===== src/rtl/hazard_scoreboard_if.sv =====
// hazard_scoreboard_if: decode/execute/writeback bundle for the hazard scoreboard
interface hazard_scoreboard_if #(
  parameter int AW = 5,
  parameter int PERF_W = 32
);
  logic dec_valid;
  logic [AW-1:0] dec_rs1;
  logic dec_rs1_used;
  logic [AW-1:0] dec_rs2;
  logic dec_rs2_used;
  logic [AW-1:0] dec_rd;
  logic dec_rd_we;
  logic ex_ready;
  logic squash_valid;
  logic [AW-1:0] squash_rd;
  logic wb_valid;
  logic [AW-1:0] wb_rd;
  logic fence_req;
  logic issue_stall;
  logic issue_fire;
  logic busy;
  logic fence_ack;
  logic [PERF_W-1:0] stall_cycles;
  modport master (
    output dec_valid, dec_rs1, dec_rs1_used, dec_rs2, dec_rs2_used, dec_rd, dec_rd_we,
           ex_ready, squash_valid, squash_rd, wb_valid, wb_rd, fence_req,
    input  issue_stall, issue_fire, busy, fence_ack, stall_cycles
  );
  modport slave (
    input  dec_valid, dec_rs1, dec_rs1_used, dec_rs2, dec_rs2_used, dec_rd, dec_rd_we,
           ex_ready, squash_valid, squash_rd, wb_valid, wb_rd, fence_req,
    output issue_stall, issue_fire, busy, fence_ack, stall_cycles
  );
endinterface


===== src/rtl/hazard_scoreboard.sv =====
// hazard_scoreboard: pending-write interlock with fence drain sequencer; HAZARD_BYPASS_EN lets
// a source whose last pending write is in writeback this cycle issue through the bypass.
module hazard_scoreboard #(
  parameter int REGISTER_DEPTH = 32,
  parameter int PENDING_W = 2,
  parameter int PERF_W = 32
) (
  input logic clk,
  input logic rst,
  hazard_scoreboard_if.slave sb
);
  localparam int AW = $clog2(REGISTER_DEPTH);
  localparam int CW = PENDING_W + 1;
  typedef enum logic [1:0] {IDLE, DRAIN, DONE} state_t;
  state_t state;
  logic [PENDING_W-1:0] cnt [REGISTER_DEPTH];
  logic [PENDING_W-1:0] cnt_nx [REGISTER_DEPTH];
  logic [REGISTER_DEPTH-1:0] nz_nx;
  logic byp1, byp2, haz1, haz2, waw_full;
`ifdef HAZARD_BYPASS_EN
  assign byp1 = sb.wb_valid && sb.wb_rd == sb.dec_rs1 && cnt[sb.dec_rs1] == PENDING_W'(1);
  assign byp2 = sb.wb_valid && sb.wb_rd == sb.dec_rs2 && cnt[sb.dec_rs2] == PENDING_W'(1);
`else
  assign byp1 = 1'b0;
  assign byp2 = 1'b0;
`endif
  assign haz1 = sb.dec_rs1_used && sb.dec_rs1 != '0 && cnt[sb.dec_rs1] != '0 && !byp1;
  assign haz2 = sb.dec_rs2_used && sb.dec_rs2 != '0 && cnt[sb.dec_rs2] != '0 && !byp2;
  assign waw_full = sb.dec_rd_we && sb.dec_rd != '0 && cnt[sb.dec_rd] == '1;
  assign sb.issue_stall = sb.dec_valid && (haz1 || haz2 || waw_full || state != IDLE || sb.fence_req);
  assign sb.issue_fire = sb.dec_valid && !sb.issue_stall && sb.ex_ready;
  assign cnt_nx[0] = '0;
  assign nz_nx[0] = 1'b0;
  // net of one increment and up to two decrements, clamped at zero
  for (genvar r = 1; r < REGISTER_DEPTH; r++) begin : g_cnt
    logic [CW-1:0] up, dn;
    assign up = {1'b0, cnt[r]} + CW'(sb.issue_fire && sb.dec_rd_we && sb.dec_rd == AW'(r));
    assign dn = CW'(sb.wb_valid && sb.wb_rd == AW'(r)) + CW'(sb.squash_valid && sb.squash_rd == AW'(r));
    assign cnt_nx[r] = up < dn ? '0 : PENDING_W'(up - dn);
    assign nz_nx[r] = cnt_nx[r] != '0;
    always_ff @(posedge clk)
      if (!rst) assert (up >= dn);
  end
  always_ff @(posedge clk)
    for (int i = 0; i < REGISTER_DEPTH; i++) cnt[i] <= rst ? '0 : cnt_nx[i];
  always_ff @(posedge clk) begin
    if (rst) begin
      state <= IDLE;
      sb.busy <= 1'b0;
      sb.fence_ack <= 1'b0;
      sb.stall_cycles <= '0;
    end else begin
      sb.busy <= |nz_nx;
      sb.stall_cycles <= sb.stall_cycles + PERF_W'(sb.dec_valid && sb.issue_stall);
      case (state)
        IDLE: if (sb.fence_req) state <= DRAIN;
        DRAIN: if (!sb.busy) begin
          state <= DONE;
          sb.fence_ack <= 1'b1;
        end
        default: begin
          state <= IDLE;
          sb.fence_ack <= 1'b0;
        end
      endcase
    end
  end
endmodule

===== src/flat_wrapper.sv =====
// flat-port wrapper written by rule: the top's interface ports become plain ports
module hazard_scoreboard_flat 
#(
  parameter int REGISTER_DEPTH = 32,
  parameter int PENDING_W = 2,
  parameter int PERF_W = 32
)
  (clk, rst, sb_dec_valid, sb_dec_rs1, sb_dec_rs1_used, sb_dec_rs2, sb_dec_rs2_used, sb_dec_rd, sb_dec_rd_we, sb_ex_ready, sb_squash_valid, sb_squash_rd, sb_wb_valid, sb_wb_rd, sb_fence_req, sb_issue_stall, sb_issue_fire, sb_busy, sb_fence_ack, sb_stall_cycles);
  hazard_scoreboard_if #(.PERF_W(PERF_W)) sb_i ();
  input logic clk;
  input logic rst;
  input wire logic [$bits(sb_i.dec_valid)-1:0] sb_dec_valid;
  input wire logic [$bits(sb_i.dec_rs1)-1:0] sb_dec_rs1;
  input wire logic [$bits(sb_i.dec_rs1_used)-1:0] sb_dec_rs1_used;
  input wire logic [$bits(sb_i.dec_rs2)-1:0] sb_dec_rs2;
  input wire logic [$bits(sb_i.dec_rs2_used)-1:0] sb_dec_rs2_used;
  input wire logic [$bits(sb_i.dec_rd)-1:0] sb_dec_rd;
  input wire logic [$bits(sb_i.dec_rd_we)-1:0] sb_dec_rd_we;
  input wire logic [$bits(sb_i.ex_ready)-1:0] sb_ex_ready;
  input wire logic [$bits(sb_i.squash_valid)-1:0] sb_squash_valid;
  input wire logic [$bits(sb_i.squash_rd)-1:0] sb_squash_rd;
  input wire logic [$bits(sb_i.wb_valid)-1:0] sb_wb_valid;
  input wire logic [$bits(sb_i.wb_rd)-1:0] sb_wb_rd;
  input wire logic [$bits(sb_i.fence_req)-1:0] sb_fence_req;
  output wire logic [$bits(sb_i.issue_stall)-1:0] sb_issue_stall;
  output wire logic [$bits(sb_i.issue_fire)-1:0] sb_issue_fire;
  output wire logic [$bits(sb_i.busy)-1:0] sb_busy;
  output wire logic [$bits(sb_i.fence_ack)-1:0] sb_fence_ack;
  output wire logic [$bits(sb_i.stall_cycles)-1:0] sb_stall_cycles;
  assign sb_i.dec_valid = sb_dec_valid;
  assign sb_i.dec_rs1 = sb_dec_rs1;
  assign sb_i.dec_rs1_used = sb_dec_rs1_used;
  assign sb_i.dec_rs2 = sb_dec_rs2;
  assign sb_i.dec_rs2_used = sb_dec_rs2_used;
  assign sb_i.dec_rd = sb_dec_rd;
  assign sb_i.dec_rd_we = sb_dec_rd_we;
  assign sb_i.ex_ready = sb_ex_ready;
  assign sb_i.squash_valid = sb_squash_valid;
  assign sb_i.squash_rd = sb_squash_rd;
  assign sb_i.wb_valid = sb_wb_valid;
  assign sb_i.wb_rd = sb_wb_rd;
  assign sb_i.fence_req = sb_fence_req;
  assign sb_issue_stall = sb_i.issue_stall;
  assign sb_issue_fire = sb_i.issue_fire;
  assign sb_busy = sb_i.busy;
  assign sb_fence_ack = sb_i.fence_ack;
  assign sb_stall_cycles = sb_i.stall_cycles;
  hazard_scoreboard #(.REGISTER_DEPTH(REGISTER_DEPTH), .PENDING_W(PENDING_W), .PERF_W(PERF_W)) u_core (.clk(clk), .rst(rst), .sb(sb_i));
endmodule

===== config.mk =====
export PLATFORM = ihp-sg13g2
export DESIGN_NAME = hazard_scoreboard_flat
export DESIGN_NICKNAME = d
export VERILOG_FILES = /design/src/rtl/hazard_scoreboard_if.sv /design/src/rtl/hazard_scoreboard.sv /design/src/flat_wrapper.sv
export SDC_FILE = /design/constraint.sdc
export NUM_CORES = 1
export LEC_CHECK = 0
export ABC_AREA = 1
export BUFFER_PORTS_ARGS = -buffer_cell sg13g2_buf_2
export CORE_ASPECT_RATIO = 0.75
export CORE_MARGIN = 35
export CORE_UTILIZATION = 45
export CTS_BUF_LIST = sg13g2_buf_16
export DETAILED_ROUTE_END_ITERATION = 10
export GPL_TIMING_DRIVEN = 1
export MAX_ROUTING_LAYER = Metal4
export SLEW_MARGIN = 20
export SYNTH_ARGS = -nofsm -noshare
export SYNTH_HDL_FRONTEND = slang
export SYNTH_SLANG_ARGS = --single-unit

===== constraint.sdc =====
create_clock -name clk -period 7.95 [get_ports clk]
set_clock_uncertainty 0.15 [all_clocks]
set_input_delay 1.59 -clock clk [delete_from_list [all_inputs] [get_ports clk]]
set_output_delay 1.59 -clock clk [all_outputs]
set_load 0.05 [all_outputs]

After elaboration in Yosys (flattened, before gate mapping). Memory sizes are Yosys's and may differ from the RTL's. Index checks and enable logic that the tools add are counted.

Logic and storage cells: 445. Output and inout bits: 36. Input port bits: 35. Memories kept: 1. Flip-flop bits (word level): 36. RAM bits: 64. Bits in latches: 0. Bits in read-only memories: 0.

Multiplexer cells: 67. $lt $le $gt $ge: 31. Reduce and logical (&&, ||, !) cells: 150. Shift-type cells: 0. Divide/modulo/power cells: 0. Add/subtract/negate cells: 94. Bitwise logic cells: 1. Multipliers: 0. Equal/unequal tests: 97.

Memory list: u_core.cnt (words 32, bits a word 2, read ports 34, clocked after Yosys merged registers in 0, wr ports 32, RTL line hazard_scoreboard.sv:16) `logic [PENDING_W-1:0] cnt [REGISTER_DEPTH];`.

Operators by type and width (number): 5-bit == test, second input constant (48); 2-bit 2-to-1 mux (64); 5-bit by 4-bit == test with 1-bit output, second input constant (24); 1-bit logical AND (104); 2-bit by 1-bit adder with 3-bit output (31); 3-bit by 2-bit < comparator with 1-bit output (31); 2-bit nonzero test (34); 1-bit by 1-bit adder with 2-bit output (31); 2-bit subtractor (31); 5-bit by 3-bit == test with 1-bit output, second input constant (12); 32-bit by 1-bit adder with 32-bit output (1); 31-bit OR reduction (1); 5-bit by 2-bit == test with 1-bit output, second input constant (6); 5-bit by 1-bit == test with 1-bit output, second input constant (3); 5-bit nonzero test (3); 1-bit logical OR (4); 2-bit inequality test, second input constant (2); 2-bit case mux with 2 select lines (1); 2-bit AND reduction (2); 2-bit by 1-bit == test with 1-bit output, second input constant (1); 2-bit == test, second input constant (1); 2-bit logical NOT (1); 1-bit case mux with 2 select lines (1); 1-bit logical NOT (1); 2 further kinds (2).

Depth between registers and ports, before layout. Gate-level depths: netlist of run 1.

Word-level depth: 18. Depth in mapped cells: 34.

Worst setup path before layout of run 1. Ideal clock, no wire load.

Path kind: in2out. From: input port sb_dec_rd[0]. To: output port sb_issue_stall. Arrival: 2.689 ns. Path buffers: 2. Cell stages on the path: 15. Slack: 3.521 ns. Required time: 6.210 ns. Path through: buf_8 nor2_2 buf_8 nand2_1 nand2_1 nor2_1 nor2_1 nor2_1 nand2_1 nand3_1 nand2_1 nand2_2 nand2_2 nor2_2 nor2_1.

Cells in the longest elaborated chain, start to end: 7. Elaborated cells between the ends (all ways): 9. Classes of those cells: 1 x eq/ne; 7 x reduce/logical; 1 x memory.

Ends and longest elaborated chain: start, declared (RTL line flat_wrapper.sv:17) `input wire logic [$bits(sb_i.dec_rd)-1:0] sb_dec_rd;`; memory read 32 x 2 bit or 5-bit nonzero test (tied branches); 2-bit == test or 1-bit logical AND (tied branches) (RTL line hazard_scoreboard.sv:29) `assign waw_full = sb.dec_rd_we && sb.dec_rd != '0 && cnt[sb.dec_rd] == '1;`; 1-bit logical AND (*) (RTL line hazard_scoreboard.sv:29); 1-bit logical OR (*) (3 in series) (RTL line hazard_scoreboard.sv:30) `assign sb.issue_stall = sb.dec_valid && (haz1 || haz2 || waw_full || state != IDLE || sb.fence_req);`; 1-bit logical AND (*) (RTL line hazard_scoreboard.sv:30); end, declared (RTL line flat_wrapper.sv:25) `output wire logic [$bits(sb_i.issue_stall)-1:0] sb_issue_stall;`.

Every way passes the cells marked *; elsewhere a longest branch is shown, timed or not.

Final worst setup path of run 1. Same ends and word-level chain as after synthesis.

==> results of run 1 <==
cell usage after synthesis, types with 16 or more instances:
master / count
nand2_1: 335
nor2_1: 255
nand3_1: 148
inv_1: 127
dfrbpq_1: 98
nor3_1: 69
a21oi_1: 52
and2_1: 51
xor2_1: 32
nor2b_1: 28
nand2b_1: 25
o21ai_1: 25
buf_1: 16
power by group:
group	internal [mW]	switching, mW
registers	0.674	0.00396
logic	0.0260	0.0704
clock network	0.314	0.162
total	1.01	0.236
placed cells by master, fill, tap and decap left out, types with 25 or more instances in the layout:
master,instances
nand2_1,335
nor2_1,255
nand3_1,148
inv_1,141
dfrbpq_1,98
tiehi,98
buf_2,70
nor3_1,69
a21oi_1,52
and2_1,51
buf_1,40
xor2_1,32
nor2b_1,28
o21ai_1,25
nand2b_1,25
registers in the layout (all words and copies together), names as in the netlist:
name and flops:
u_core.sb.busy 1, u_core.sb.fence_ack 1, u_core.cnt 62, u_core.sb.stall_cycles 32, u_core.state 2
routing by layer:
layer	wire, µm	vias to the layer above	part of all wire, %	GRT usage (%)
Metal5	0	-	0	-
Metal2	17900	4037	44	17.7
Metal3	21400	242	52	15.7
Metal4	1630	0	4.0	0.00667
Metal1	-	4663	-	-
cell type report:
class	count	area, µm²	share of cell area, %
clock buffer	17	771	4.48
multi-input combinational	1087	9200	53.4
sequential	98	4800	27.9
clock inverter	14	76.2	0.442
inverter	133	742	4.31
tie	98	711	4.13
timing repair buffer	110	925	5.37
metrics by stage:
stage / instance area (µm²) / instances
final: 17200 / 1557
after floorplan: 15800 / 1450
after CTS: 17200 / 1557
after global routing: 17200 / 1557
after detailed placement: 16400 / 1526
after global placement: 16400 / 1526
kinds of logic after synthesis:
kind of cell / count (synthesis) / synth area share (%)
buffers and inverters: 167 / 7.31
xor gates and xnor gates: 45 / 4.32
and+or+nand+nor: 949 / 50.6
other: 1 / 0.0480
AOI/OAI and AO/OA: 93 / 5.95
DFF: 98 / 31.8
worst max-delay path, cell delays in order:
cell     delay (ps)
buf_2            70
buf_1           190
inv_4            50
buf_1           210
nand2_1         270
o21ai_1         150
nor2_1           60
nor2_1           80
nor2_1           50
nand2_1          40
nand3_1          70
nand2_1          90
nand2_2          60
nand2_2          30
nor2_2           40
nor2_1          100
buf_2           180
path summary, 6_finish.rpt:
path	startpoint	endpoint	cells past startpoint
min	u_core.sb.fence_ack	u_core.sb.fence_ack	2
max reg2reg	u_core.cnt[24][0]	u_core.sb.busy	29
max	sb_dec_rd[0]	sb_issue_stall	17
min reg2reg	u_core.sb.fence_ack	u_core.sb.fence_ack	2
==> impl_metrics.ini, run 1 <==
[run_status]
status = finished with violations
violations = max-fanout violations

[setup_path]
crit_type = input pin to primary output
cp_data_required_time_ps = 6210
cp-end-kind = primary output
critPathMaxFanout = 8
cp-start-kind = input pin
cp.arrival_ps = 3330
ff2ff_setup_slack_ps = 4470

[synth]
netlist.area_leader.share_pct = 31.8
synth_area_mm2 = 0.0151
synth-seq-cells = 98
yosysTopAreaCell = dfrbpq_1
syn_avg_cell_area_um2 = 11.2
seq_area_frac_synth_pct = 31.8
synth_warnings = 1
synth.area.top_cells = dfrbpq_1 32%, nand2_1 16%, nor2_1 12%
ys_types = 31
ys.flop_type = dfrbpq_1
synthCells = 1353

[cells_and_area]
fin_util_pct = 52.6
diodes = 0
layout-drive-gt1-share_pct = 7.39
syn_to_final_growth_pct = 14.0
fillers = 2040
nets = 1580

[route]
ant_nets = 0
viasPerCell = 5.74
routed_wl_um = 40900
wire_per_inst_um = 26.3
drc = 0
first_pass_iters = 5
drt-initial-drc-count = 525
dr_total_vias = 8942

[clock_tree]
clkTransAtPathRegs_ps = 30
cts-root-buf = buf_16
cts_tree = built
cts_sinks = 98
htree_levels = 4
clk_path_buf_depth = 2
ctsHoldBuffers = 0
cts_resized = 0
post-cts-setup-buffers = 0
cts_buffers = 17
clk_latency_ps = 230

[placed_design]
io_buffer_count = 70
place_ws_ps = 2790
dp_hpwl_um = 34700
routabilityCongestion = 0.654

[power]
leakage_nw = 1010
finalPower_mw = 1.25
power.density_mw_per_mm2 = 72.6
ir_worst_vdd_mv = 2.43

[floorplan]
core-area_mm2 = 0.0327
fp.dieH_um = 229
rows = 41
ios = 71
dieArea_mm2 = 0.0644
initial_core_util_pct = 46.2
die_w_um = 282
num_tap_cells = 0

[sta]
rsz0062_at_grt = no
setup_viol = 0
fin_hold_ws_ps = 143
hold_viol = 0
timing.fmax_mhz = 197
layout_setup_ws_ps = 2880
slew_headroom_pct = 86.1
fin_crit_sh_pct = 63.8
drv_fanout = 1
drv_slew = 0
fin_setup_tns_ps = 0
min_period_ps = 5070
tightest_slew_ps = 347

[global_route]
antenna_found_initial = 0
grt_pass1_wl_um = 60900
grt_usage_pct = 11.5
grt_pass1_vias = 8960
grt_overflow = 0
grt_max_degree = 17

[hold_path]
min_path_type = register to register

[job]
cap_viol_max_count = 0
Note: power is estimated with default switching activity, not from simulation.
==> inputs of run 2 (changes only) <==
clock period = 4.79 ns   (was 7.95 ns; I/O delays follow)
==> run 2 against run 1 <==
Against the previous run: the run still ends with max-fanout violations unresolved; register-to-register slack worse by 3000 ps; first-iteration DRC count rose by 1.7%; routed wire length up 1.8%; clock-buffer cell count stayed put; sequential share of layout area fell by 0.059 points; total power increased by 66%; global-route usage up 0.085 points; worst setup slack worse by 2200 ps; largest cell class unchanged; highest routed layer unchanged.
==> impl_metrics.ini, run 2 (synthesis gave the netlist of run 1 again) <==
[run_status]
status = finished with violations
violations = max-fanout violations

[global_route]
grt_overflow = 0
grt_max_degree = 17
grt_usage_pct = 11.6
antenna_found_initial = 0
grt_pass1_wl_um = 61600
grt_pass1_vias = 9040

[route]
first_pass_iters = 5
dr_total_vias = 9074
routed_wl_um = 41700
viasPerCell = 5.81
drc = 0
ant_nets = 0
drt-initial-drc-count = 534
wire_per_inst_um = 26.7

[cells_and_area]
layout-drive-gt1-share_pct = 7.36
layout_common_cells = 335 x nand2_1, 255 x nor2_1, 148 x nand3_1, 141 x inv_1
top_register = u_core.cnt
nets = 1585
largestRegisters = u_core.cnt x62, u_core.sb.stall_cycles x32, u_core.state x2
largest_reg_flops = 62
final-seq-area_mm2 = 0.00480
syn_to_final_growth_pct = 14.2
diodes = 0
fillers = 2046
multi_input_area_mm2 = 0.00920
mostFrequentLayoutCell = nand2_1

[setup_path]
crit_path_top_delay_cell = nor2b_1
slowest_delay_ps = 280
cp-end-kind = register
cp_data_required_time_ps = 4730
cp-start-kind = input pin
crit_type = input pin to register
cpMostUsedCell = nand2_1
cp.arrival_ps = 4050
critPathMaxFanout = 8

[sta]
fin_crit_sh_pct = 85.8
timing.fmax_mhz = 243
setup_viol = 0
fin_setup_tns_ps = 0
drv_fanout = 1
hold_viol = 0
drv_slew = 0
min_period_ps = 4110
slew_headroom_pct = 85.3
rsz0062_at_grt = no
fin_hold_ws_ps = 146
tightest_slew_ps = 367

[floorplan]
fp.dieH_um = 229
rows = 41
initial_core_util_pct = 46.2
dieArea_mm2 = 0.0644
ios = 71
die_w_um = 282
num_tap_cells = 0
core-area_mm2 = 0.0327

[placed_design]
routabilityCongestion = 0.659
io_buffer_count = 70
dp_hpwl_um = 35100

[clock_tree]
ctsHoldBuffers = 0
cts_resized = 0
cts-root-buf = buf_16
clk_path_buf_depth = 2
cts_tree = built
clkTransAtPathRegs_ps = 30
post-cts-setup-buffers = 0
cts_buffers = 17
cts_sinks = 98
htree_levels = 4
clk_latency_ps = 230

[power]
power.density_mw_per_mm2 = 120
ir_worst_vdd_mv = 6.35
leakage_nw = 1010

[hold_path]
min_path_type = register to register

[job]
cap_viol_max_count = 0
## run 2: cell types whose count changed in the layout (fill, tap and decap cells not counted), sizes merged
cell  change
buf       +5
## run 2: layout make-up
cell class                      instances  share of cell area [%]
Timing Repair Buffer                  115                    5.57
Clock buffer                           17                    4.47
Multi-Input combinational cell       1087                    53.3
Sequential cell                        98                    27.8
Tie cell                               98                    4.12
Clock inverter                         14                   0.441
Inverter                              133                    4.30
## run 2: final timing paths
kind / start / to / slack (ps) / cells past startpoint
max: sb_dec_rd[0] / u_core.sb.busy / 680 / 32
min reg2reg: u_core.sb.fence_ack / u_core.sb.fence_ack / 150 / 2
max reg2reg: u_core.cnt[24][1] / u_core.sb.busy / 1510 / 28
min: u_core.sb.fence_ack / u_core.sb.fence_ack / 150 / 2
## run 2: routing by layer
| metal | vias up | GRT usage (%) | wire [µm] |
|---|---|---|---|
| Metal5 | - | - | 0 |
| Metal4 | 0 | 0 | 1500 |
| Metal3 | 287 | 16.0 | 21800 |
| Metal2 | 4116 | 17.6 | 18400 |
| Metal1 | 4671 | - | - |
## run 2: worst max-delay path, delay by kind of cell
kind	cells	cell delay, ps
buf+inv	4	620
simple gates	28	2470
## run 2: per-stage QoR
| step | cell area, µm² | cells | power, mW | setup slack (ps) | util, % |
|---|---|---|---|---|---|
| floorplan | 15800 | 1450 | 1.23 | 1420 | - |
| global placement | 16400 | 1531 | 1.29 | 541 | 50.2 |
| detailed placement | 16400 | 1531 | 1.29 | 533 | 50.2 |
| CTS | 17300 | 1562 | 2.09 | 757 | 52.7 |
| global route | 17300 | 1562 | 2.14 | 356 | 52.7 |
| finish | 17300 | 1562 | 2.08 | 680 | 52.7 |
## run 2: power by group
group / internal (mW) / switching, mW
clock: 0.521 / 0.270
combinational: 0.0434 / 0.117
sequential: 1.12 / 0.00616
==> inputs of run 3 (changes only) <==
CORE_UTILIZATION = 60   (was 45)
PLACE_DENSITY = 0.81   (was unset)
==> run 3 against run 2 <==
Against the previous run: the flow still finishes with violations (max-fanout violations); cell count shrank 0.19%; flip-flop and latch count unchanged; largest cell class unchanged; largest power group unchanged; worst setup slack worse by 160 ps; first-iteration DRC count grew 25%; global-route usage is 1.8 points higher; critical path type unchanged.
==> impl_metrics.ini, run 3 (synthesis gave the netlist of run 1 again) <==
[clock_tree]
clkTransAtPathRegs_ps = 30
cts-root-buf = buf_16
cts_resized = 0
cts_buffers = 17
clk_latency_ps = 240
clk_path_buf_depth = 2
cts_sinks = 98
cts_tree = built
post-cts-setup-buffers = 0
ctsHoldBuffers = 0
htree_levels = 4

[sta]
fin_crit_sh_pct = 89.2
drv_slew = 0
drv_fanout = 1
timing.fmax_mhz = 234
hold_viol = 0
min_period_ps = 4270
slew_headroom_pct = 83.8
tightest_slew_ps = 407
rsz0062_at_grt = no
fin_hold_ws_ps = 138
setup_viol = 0
fin_setup_tns_ps = 0

[power]
leakage_nw = 494
ir_worst_vdd_mv = 4.12
power.density_mw_per_mm2 = 120

[floorplan]
num_tap_cells = 0
die_w_um = 253
rows = 35
core-area_mm2 = 0.0242
ios = 71
fp.dieH_um = 207
initial_core_util_pct = 62.5
dieArea_mm2 = 0.0525

[route]
wl_metal2_um = 17100
first_pass_iters = 5
ant_nets = 0
routed_wl_um = 39400
wl_metal3_um = 19700
drc = 0
wire_per_inst_um = 25.3
viasPerCell = 5.93
wl_metal4_um = 2650
dr_total_vias = 9238
drt-initial-drc-count = 669

[global_route]
antenna_found_initial = 0
grt_usage_pct = 13.4
grt_overflow = 0
grt_pass1_wl_um = 58900
grt_max_degree = 17
grt_pass1_vias = 8837

[run_status]
violations = max-fanout violations
status = finished with violations

[placed_design]
placedInstanceArea_mm2 = 0.0164
dp_hpwl_um = 32600
io_buffer_count = 70
routabilityCongestion = 0.691

[cells_and_area]
layout_common_cells = 335 x nand2_1, 255 x nor2_1, 148 x nand3_1, 141 x inv_1
largest_reg_flops = 62
mostFrequentLayoutCell = nand2_1
diodes = 0
largestRegisters = u_core.cnt x62, u_core.sb.stall_cycles x32, u_core.state x2
syn_to_final_growth_pct = 14.1
nets = 1582
fin_util_pct = 71.3
final_cell_area_mm2 = 0.0172
top_register = u_core.cnt
layout-drive-gt1-share_pct = 7.38

[setup_path]
crit_family = simple AND/OR/NAND/NOR gates
critPathMaxFanout = 8
slowest_delay_ps = 270
cp-end-kind = register
cp.arrival_ps = 4210
timing.critical_path.buf_inv = 6
cpMostUsedCell = nand2_1
crit_path_top_delay_cell = nor2b_1
cp-start-kind = input pin
crit_type = input pin to register
cp_data_required_time_ps = 4730

[hold_path]
min_path_type = register to register

[job]
cap_viol_max_count = 0
run 3: changes by cell type in the layout (fill, tap and decap cells not counted):
cell,previous run,this run
buf_1,45,42
run 3: routing by layer:
metal   global-route usage [%]  up-vias  share of wire, %
Metal5                       -        -                 0
Metal3                    17.6      453                50
Metal1                       -     4665                 -
Metal4                   0.330        0               6.7
Metal2                    21.1     4120                43
run 3: tightest hold or removal path: cells and delay by family (launching register included):
kind | cells | cell delay [ps]
AO/OA/AOI/OAI | 1 | 50
buffers and inverters | 1 | 30
flip-flops | 1 | 170
run 3: layout make-up:
class / count / area [µm²]
Clock buffer: 17 / 771
Clock inverter: 14 / 76.2
Fill cell: 1315 / 6950
Inverter: 133 / 742
Multi-Input combinational cell: 1087 / 9200
Sequential cell: 98 / 4800
Tie cell: 98 / 711
Timing Repair Buffer: 112 / 940
run 3: stage by stage:
| stage | cells | setup slack [ps] | total power [mW] |
|---|---|---|---|
| after floorplan | 1450 | 1420 | 1.23 |
| after global placement | 1528 | 575 | 1.28 |
| after detailed placement | 1528 | 495 | 1.29 |
| after CTS | 1559 | 711 | 2.08 |
| after global routing | 1559 | 289 | 2.13 |
| final | 1559 | 519 | 2.08 |
run 3: worst paths after layout:
check	from	endpoint	slack, ps	cells after the start
min reg2reg	u_core.sb.fence_ack	u_core.sb.fence_ack	140	2
max reg2reg	u_core.cnt[1][0]	u_core.sb.busy	1520	27
min	u_core.sb.fence_ack	u_core.sb.fence_ack	140	2
max	sb_dec_rd[0]	u_core.sb.busy	520	31
run 3: report_power, final:
group          internal (mW)  switching, mW  total [mW]
Combinational         0.0432          0.115       0.158
Sequential              1.12        0.00594        1.13
Clock                  0.521          0.272       0.794
